==> src/rtl/pipe_pkg.sv <==
// Shared pipeline types.
//   skid_state_t : occupancy of the skid stage (EMPTY = no word held,
//                  BUSY = one word in main, FULL = main and skid both held).
//                  Encoding 2'b11 is unused and recovers to EMPTY.
package pipe_pkg;

  typedef enum logic [1:0] {
    EMPTY = 2'b00,
    BUSY  = 2'b01,
    FULL  = 2'b10
  } skid_state_t;

endpackage

==> src/rtl/mux2.sv <==
// Two-input word multiplexer.
//   n  : word width
//   d0 : selected when s = 0
//   d1 : selected when s = 1
//   s  : select
//   y  : selected word
module mux2 #(
  parameter int unsigned n = 32
) (
  input  logic [n-1:0] d0,
  input  logic [n-1:0] d1,
  input  logic         s,
  output logic [n-1:0] y
);

  assign y = s ? d1 : d0;

endmodule

==> src/rtl/skid_stage.sv <==
// Elastic pipeline stage with a one-entry skid register.
// in_ready and out_valid come straight from flops, so no combinational
// path runs from out_ready back to in_ready. Full throughput under flow.
//   clk       : rising-edge clock
//   reset_n   : asynchronous active-low reset
//   flush     : synchronous squash of every held word
//   in_valid  / in_ready  / in_data  : upstream handshake and word
//   out_valid / out_ready / out_data : downstream handshake and word
module skid_stage
  import pipe_pkg::*;
#(
  parameter int unsigned n = 32
) (
  input  logic         clk,
  input  logic         reset_n,
  input  logic         flush,
  input  logic         in_valid,
  output logic         in_ready,
  input  logic [n-1:0] in_data,
  output logic         out_valid,
  input  logic         out_ready,
  output logic [n-1:0] out_data
);

  skid_state_t  state_q, state_d;
  logic [n-1:0] main_q, skid_q, main_src;
  logic         in_ready_q, out_valid_q;
  logic         xfer_in, xfer_out;
  logic         load_main, load_skid;

  assign xfer_in  = in_valid & in_ready_q;
  assign xfer_out = out_valid_q & out_ready;

  // Main register loads from the skid word only when draining FULL.
  mux2 #(.n(n)) u_main_sel (
    .d0 (in_data),
    .d1 (skid_q),
    .s  (state_q == FULL),
    .y  (main_src)
  );

  always_comb begin
    state_d   = state_q;
    load_main = 1'b0;
    load_skid = 1'b0;
    if (flush) begin
      state_d = EMPTY;
    end else begin
      case (state_q)
        EMPTY: begin
          if (xfer_in) begin
            load_main = 1'b1;
            state_d   = BUSY;
          end
        end
        BUSY: begin
          if (xfer_in && xfer_out) begin
            load_main = 1'b1;
          end else if (xfer_in) begin
            load_skid = 1'b1;
            state_d   = FULL;
          end else if (xfer_out) begin
            state_d = EMPTY;
          end
        end
        FULL: begin
          if (xfer_out) begin
            load_main = 1'b1;
            state_d   = BUSY;
          end
        end
        default: state_d = EMPTY;
      endcase
    end
  end

  // Handshake flags are registered from the next state so they match
  // the state register on every cycle.
  always_ff @(posedge clk or negedge reset_n) begin
    if (!reset_n) begin
      state_q     <= EMPTY;
      in_ready_q  <= 1'b1;
      out_valid_q <= 1'b0;
      main_q      <= '0;
      skid_q      <= '0;
    end else begin
      state_q     <= state_d;
      in_ready_q  <= (state_d != FULL);
      out_valid_q <= (state_d != EMPTY);
      if (load_main) main_q <= main_src;
      if (load_skid) skid_q <= in_data;
    end
  end

  assign in_ready  = in_ready_q;
  assign out_valid = out_valid_q;
  assign out_data  = main_q;

endmodule

==> config.mk <==
export PLATFORM = ihp-sg13g2
export DESIGN_NAME = skid_stage
export DESIGN_NICKNAME = d
export VERILOG_FILES = /design/src/rtl/pipe_pkg.sv /design/src/rtl/mux2.sv /design/src/rtl/skid_stage.sv
export SDC_FILE = /design/constraint.sdc
export NUM_CORES = 1
export LEC_CHECK = 0
export BUFFER_PORTS_ARGS = -buffer_cell sg13g2_buf_4
export CORE_MARGIN = 22
export CORE_UTILIZATION = 40
export DETAILED_ROUTE_END_ITERATION = 10
export GPL_TIMING_DRIVEN = 0
export PLACE_DENSITY = 0.69
export SLEW_MARGIN = 20
export SYNTH_ARGS = -nofsm -noshare
export SYNTH_HDL_FRONTEND = slang
export SYNTH_SLANG_ARGS = --single-unit
==> constraint.sdc <==
create_clock -name clk -period 1.5 [get_ports clk]
set_input_delay 0.225 -clock clk [delete_from_list [all_inputs] [get_ports clk]]
set_output_delay 0.225 -clock clk [all_outputs]
set_load 0.05 [all_outputs]
==> results.cfg, run 1 <==
[run_status]
status = complete, but fails checks
violations = fanout limit

[min_path]
hold_path.class = in -> reg
worstHoldPathCells = 2
min_from = in_data[1]

[layout]
layout_common_cells = mux2_1, buf_4, dfrbpq_1, buf_1, buf_8
fillers = 704
drive_gt1_share_pct = 32.50
area_growth_pct = 30.39
multiInputGateArea_um2 = 1960
final_common_cell = mux2_1
design_area_um2 = 7116
fin_util_pct = 53.80
regArea_um2 = 3331
diodes = 0
fin_nets = 347

[cts]
root_buffer = buf_4
cts_tree = built
cts_buffers = 17
cts.sinks = 68
clkSlewWorstSetupHoldPaths_ps = 30
htreeDepth = 4
clock_latency_ps = 330
clk_path_buf_depth = 2

[sta]
fmax_ghz = 0.7461
drv_fanout = 1
clock_skew_ps = 4.861
min_period_over_period_pct = 89.35
rsz0062_at_grt = no
relSlewSlack_pct = 89.00
finalCriticalPeriod_ps = 1340
slew_violations = 0
worst_pin_slew_ps = 275.9
report.final.hold_viol_count = 0
setup_viol = 0

[setup_path]
rr_startpoint = state_q[1]
cp.arrival_ps = 1560
path_common_cell = buf_8
worstSetupStartpoint = state_q[1]
cpPeakStageDelay_ps = 240
worstSetupStartpointType = flip-flop
critPathKind = reg -> reg
cp-end-kind = flip-flop
critPathSlowestCell = buf_1
path_cells = nor2b_2 -> a22oi_1 -> a21oi_2 -> buf_8 -> buf_8 -> buf_1 -> mux2_1
critical_path_required_ps = 1720
reg2regPathDepth = 7
critPathMaxFanout = 8

[global_routing]
grt_pass1_wl_um = 15480
grt_pass1_vias = 2219
antenna_found_initial = 0
grt_usage_pct = 5.548
grt_max_degree = 17
gr-total-overflow = 0

[die]
nWellTaps = 0
coreArea_um2 = 13230
die_area_um2 = 25860
die_h_um = 160.8
die_w_um = 160.8
start_util_pct = 41.26
rows = 30
io_pins = 71

[power]
leakage_nw = 440.8
power_density_nw_per_um2 = 884.7
ir_worst_vdd_mv = 9.134

[placed_design]
port_buffers = 70
place_congestion = 0.5143
post-dp-hpwl_um = 7552
post_dp_cell_area_um2 = 6612

[logic_synthesis]
syn_area_um2 = 5458
yosysWarnings = 1
syn_avg_cell_area_um2 = 27.43
synth_cell_types = 20
synth-seq-cells = 68
netlist_instances = 199
yosysSeqAreaShare_pct = 61.04
synth_fp_nets = 236

[run]
cap_violations = 0

[detailed_routing]
wl_metal3_um = 4894
drtIter0Drc = 40
drt-wirelength-per-cell_um = 30.62
wl_metal2_um = 4881
drtPass1Iterations = 4
ant_nets = 0
avgViaCountPerCell = 5.978
route.metal4.wl_um = 21
drt-total-wl_um = 9797
num_vias = 1913
drc_errors = 0
stage by stage:
step                      instances  hold slack, ps  total power, mW  setup slack, ps  setup TNS, ps
after global routing            320           52.45            6.552            66.33              0
after floorplan                 199           277.7            4.418            321.6              0
final                           320           85.63            6.296            159.7              0
after global placement          269           308.1            4.949            278.3              0
after detailed placement        288           309.3            4.994           -19.65         -109.5
after CTS                       317           10.94            6.360            7.657              0
where the power goes:
part	switching [mW]	internal, mW
Combinational	0.720	0.723
Clock	0.518	0.827
Sequential	0.210	3.30
Total	1.45	4.85
final timing paths:
path | end | slack, ps
setup / recovery | out_data[28] | 160
hold / removal | skid_q[1] | 90
setup reg to reg | out_data[28] | 160
hold reg to reg | skid_q[6] | 320
max in group asynchronous | out_data[27] | 620
min in group asynchronous | skid_q[31] | 270
layer usage:
layer   up-vias  track usage [%]  share of wire, %
Metal5        -                0                 0
Metal4        0                0              0.21
Metal2      902            12.53                50
Metal1     1005                -                 -
Metal3        6            9.919                50
logic make-up after synthesis:
family	count (synthesis)	synth area share, %
AO/OA/AOI/OAI	7	1.296
buffers and inverters	13	3.059
flip-flops	68	61.04
multiplexers	96	32.01
AND/OR/NAND/NOR	15	2.593
synthesized netlist by cell type (all sizes together):
cell     n  area, um^2
a21oi    4       41.73
nand3    2       18.14
mux2    96        1747
and2     1       10.89
and3     1       12.70
buf     11       156.0
nand2    2       14.52
dfrbpq  68        3331
nor2b    4       43.55
o21ai    2       18.14
nand2b   3       27.22
nor2     2       14.52
a22oi    1       10.85
inv      2       10.89
state kept, by name, indices dropped and copies added, names as in the netlist:
name,flops
out_valid,1
in_ready,1
skid_q,32
state_q,2
out_data,32
timing repair:
item,4_1_cts,5_1_grt
gates resized for setup,0,0
endpoints found under the hold margin,0,1
hold buffers,0,1
endpoints found under the setup margin,0,23
setup buffers,0,2
final cells by class:
| type | instances | area share, % |
|---|---|---|
| sequential | 68 | 46.81 |
| buffer | 11 | 2.193 |
| inverter | 2 | 0.1530 |
| timing repair buffer | 92 | 16.88 |
| multi-input combinational | 118 | 27.54 |
| clock inverter | 12 | 0.9179 |
| clock buffer | 17 | 5.507 |
critical path: cells and delay by family (launching register included):
kind / cells / cell delay (ps)
buffers and inverters: 3 / 410
flip-flops: 1 / 230
multiplexers: 1 / 220
AO/OA/AOI/OAI: 2 / 200
AND/OR/NAND/NOR: 1 / 170
(Power assumes the default switching activity.)
==> run 2: changes to the inputs <==
Settings changed: ABC_AREA set to 1, ABC_CLOCK_PERIOD_IN_PS set to 1400, PLACE_DENSITY 0.69 to 0.68.
Clock period 1.5 ns to 1.4 ns, I/O delays scaled along.
==> run 2 against run 1 <==
Cell count rose by 57%. Final area increased by 7.9%. Sequential share of layout area down 3.4 points. Clock power increased by 8%. Utilization fell by 1.6 points. Sequential power increased by 7.4%. Clock skew is 0.75 ps lower. The run still ends with fanout limit unresolved. Setup slack worse by 23 ps. Critical path type unchanged. Maximum frequency is 6.1% higher.
==> results.cfg, run 2 <==
[sta]
slew_violations = 0
finalCriticalPeriod_ps = 1263
relSlewSlack_pct = 89.75
setup_viol = 0
fmax_ghz = 0.7918
setup_ws_ps = 137.0
worst_pin_slew_ps = 257.0
fin_setup_tns_ps = 0
min_period_over_period_pct = 90.22
clock_skew_ps = 4.114
drv_fanout = 1
rsz0062_at_grt = no
report.final.hold_viol_count = 0

[cts]
cts.sinks = 68
clkSlewWorstSetupHoldPaths_ps = 30
cts_setup_buffers = 0
post_cts_resized = 0
clk_path_buf_depth = 2
root_buffer = buf_4
cts_buffers = 17
cts_tree = built
htreeDepth = 4
holdBufCountCts = 0
clock_latency_ps = 330

[setup_path]
critPathMaxFanout = 8
critPathKind = reg -> reg
crit_family = simple AND/OR/NAND/NOR gates
path_buf_inv = 3
critPathSlowestCell = buf_1
critical_path_required_ps = 1610
path_common_cell = nand2_2
cp-end-kind = flip-flop
path_cells = inv_2 -> nor2_2 -> nand2_2 -> nand2_2 -> nand2_2 -> nand2_2 -> nand2_2 -> buf_8 -> buf_1 -> nand2_2 -> nand2_2
worstSetupStartpointType = flip-flop
cp.arrival_ps = 1480
cpPeakStageDelay_ps = 200

[layout]
diodes = 0
fin_nets = 530
area_growth_pct = 29.08
layout_common_cells = buf_4, dfrbpq_1, nand2_2, inv_1, nand2_1
drive_gt1_share_pct = 34.19
final_common_cell = buf_4
fillers = 842

[power]
power_density_nw_per_um2 = 899.5
ir_worst_vdd_mv = 12.58
leakage_nw = 493.5

[die]
rows = 32
nWellTaps = 0
die_w_um = 165.9
die_area_um2 = 27530
die_h_um = 165.9
start_util_pct = 40.48
coreArea_um2 = 14690
io_pins = 71

[placed_design]
port_buffers = 70
place_congestion = 0.5257
post-dp-hpwl_um = 9544
dp_slack_ps = 25.14

[detailed_routing]
num_vias = 2762
drt-wirelength-per-cell_um = 23.98
ant_nets = 0
avgViaCountPerCell = 5.491
drt-total-wl_um = 12060
drtPass1Iterations = 4
drc_errors = 0
drtIter0Drc = 97

[run]
cap_violations = 0

[logic_synthesis]
synth_top_cell_by_area = dfrbpq_1
synth-seq-cells = 68
yosys.cell_count.top_type = dfrbpq_1
yosys.area.top_type_share_pct = 56.03
synth_commonest_cells = dfrbpq_1, nand2_2, nand2_1, inv_1
syn_area_um2 = 5946
synth_fp_nets = 406
syn_avg_cell_area_um2 = 16.11
netlist_instances = 369
yosysSeqAreaShare_pct = 56.03
yosysWarnings = 1
yosys-top-cells-area = dfrbpq_1, nand2_2, nand2_1, nand3_1, a21oi_1
synth_cell_types = 15
synth_ff_type = dfrbpq_1

[global_routing]
grt_pass1_vias = 2951
antenna_found_initial = 0
grt_usage_pct = 6.119
gr-total-overflow = 0
grt_max_degree = 17
grt_pass1_wl_um = 19020

[run_status]
violations = fanout limit
status = complete, but fails checks

[min_path]
hold_path.class = in -> reg
==> run 2: power by group <==
| group | total [mW] | switching (mW) | internal (mW) |
|---|---|---|---|
| sequential | 3.77 | 0.214 | 3.56 |
| clock | 1.45 | 0.561 | 0.886 |
| combinational | 1.68 | 1.03 | 0.653 |
| total | 6.90 | 1.80 | 5.10 |
==> run 2: cell families (layout without fill, tap and decap cells) <==
| family | after synthesis | in the layout | synth area share, % |
|---|---|---|---|
| buffers and inverters | 61 | 195 | 7.659 |
| flip-flops | 68 | 68 | 56.03 |
| AO/OA/AOI/OAI | 64 | 64 | 9.765 |
| AND/OR/NAND/NOR | 176 | 176 | 26.55 |
==> run 2: final timing paths <==
check	cells past startpoint	end	slack (ps)	start
min reg2reg	2	skid_q[10]	290	skid_q[10]
max in group asynchronous	5	out_data[5]	480	reset_n
max reg2reg	11	out_data[29]	140	state_q[0]
min	3	skid_q[28]	60	in_data[28]
min in group asynchronous	3	out_data[31]	350	reset_n
max	11	out_data[29]	140	state_q[0]
==> run 2: layout make-up <==
class                   count  area [um^2]  area share (%)
flip-flops and latches     68         3331           43.40
multi-input cells         240         2159           28.13
repair buffers            105         1272           16.57
clock buffers              17        391.9           5.106
plain buffers              23        246.8           3.215
inverters                  38        208.7           2.719
clock inverters            12        65.32          0.8511
==> run 2: metal layers <==
metal	part of all wire (%)	wire length, um	vias to the layer above	track usage [%]
Metal5	0	0	-	0
Metal4	0.59	71	0	0
Metal3	46	5517	24	9.694
Metal2	54	6473	1256	15.45
Metal1	-	-	1482	-
==> run 2: per-stage QoR <==
step	instance area, um^2	cells	util [%]	total power, mW	hold WS [ps]
global route	7675	503	52.25	7.200	44.46
floorplan	5946	369	-	4.835	268.8
global placement	6962	439	47.39	5.427	278.3
finish	7675	503	52.25	6.904	57.76
detailed placement	7216	474	49.12	5.508	280.7
CTS	7673	503	52.24	6.968	39.71
==> run 2: tightest hold or removal path, stage by stage <==
cell and delay, ps:
buf_4 60, nor2_1 60, a21oi_1 30
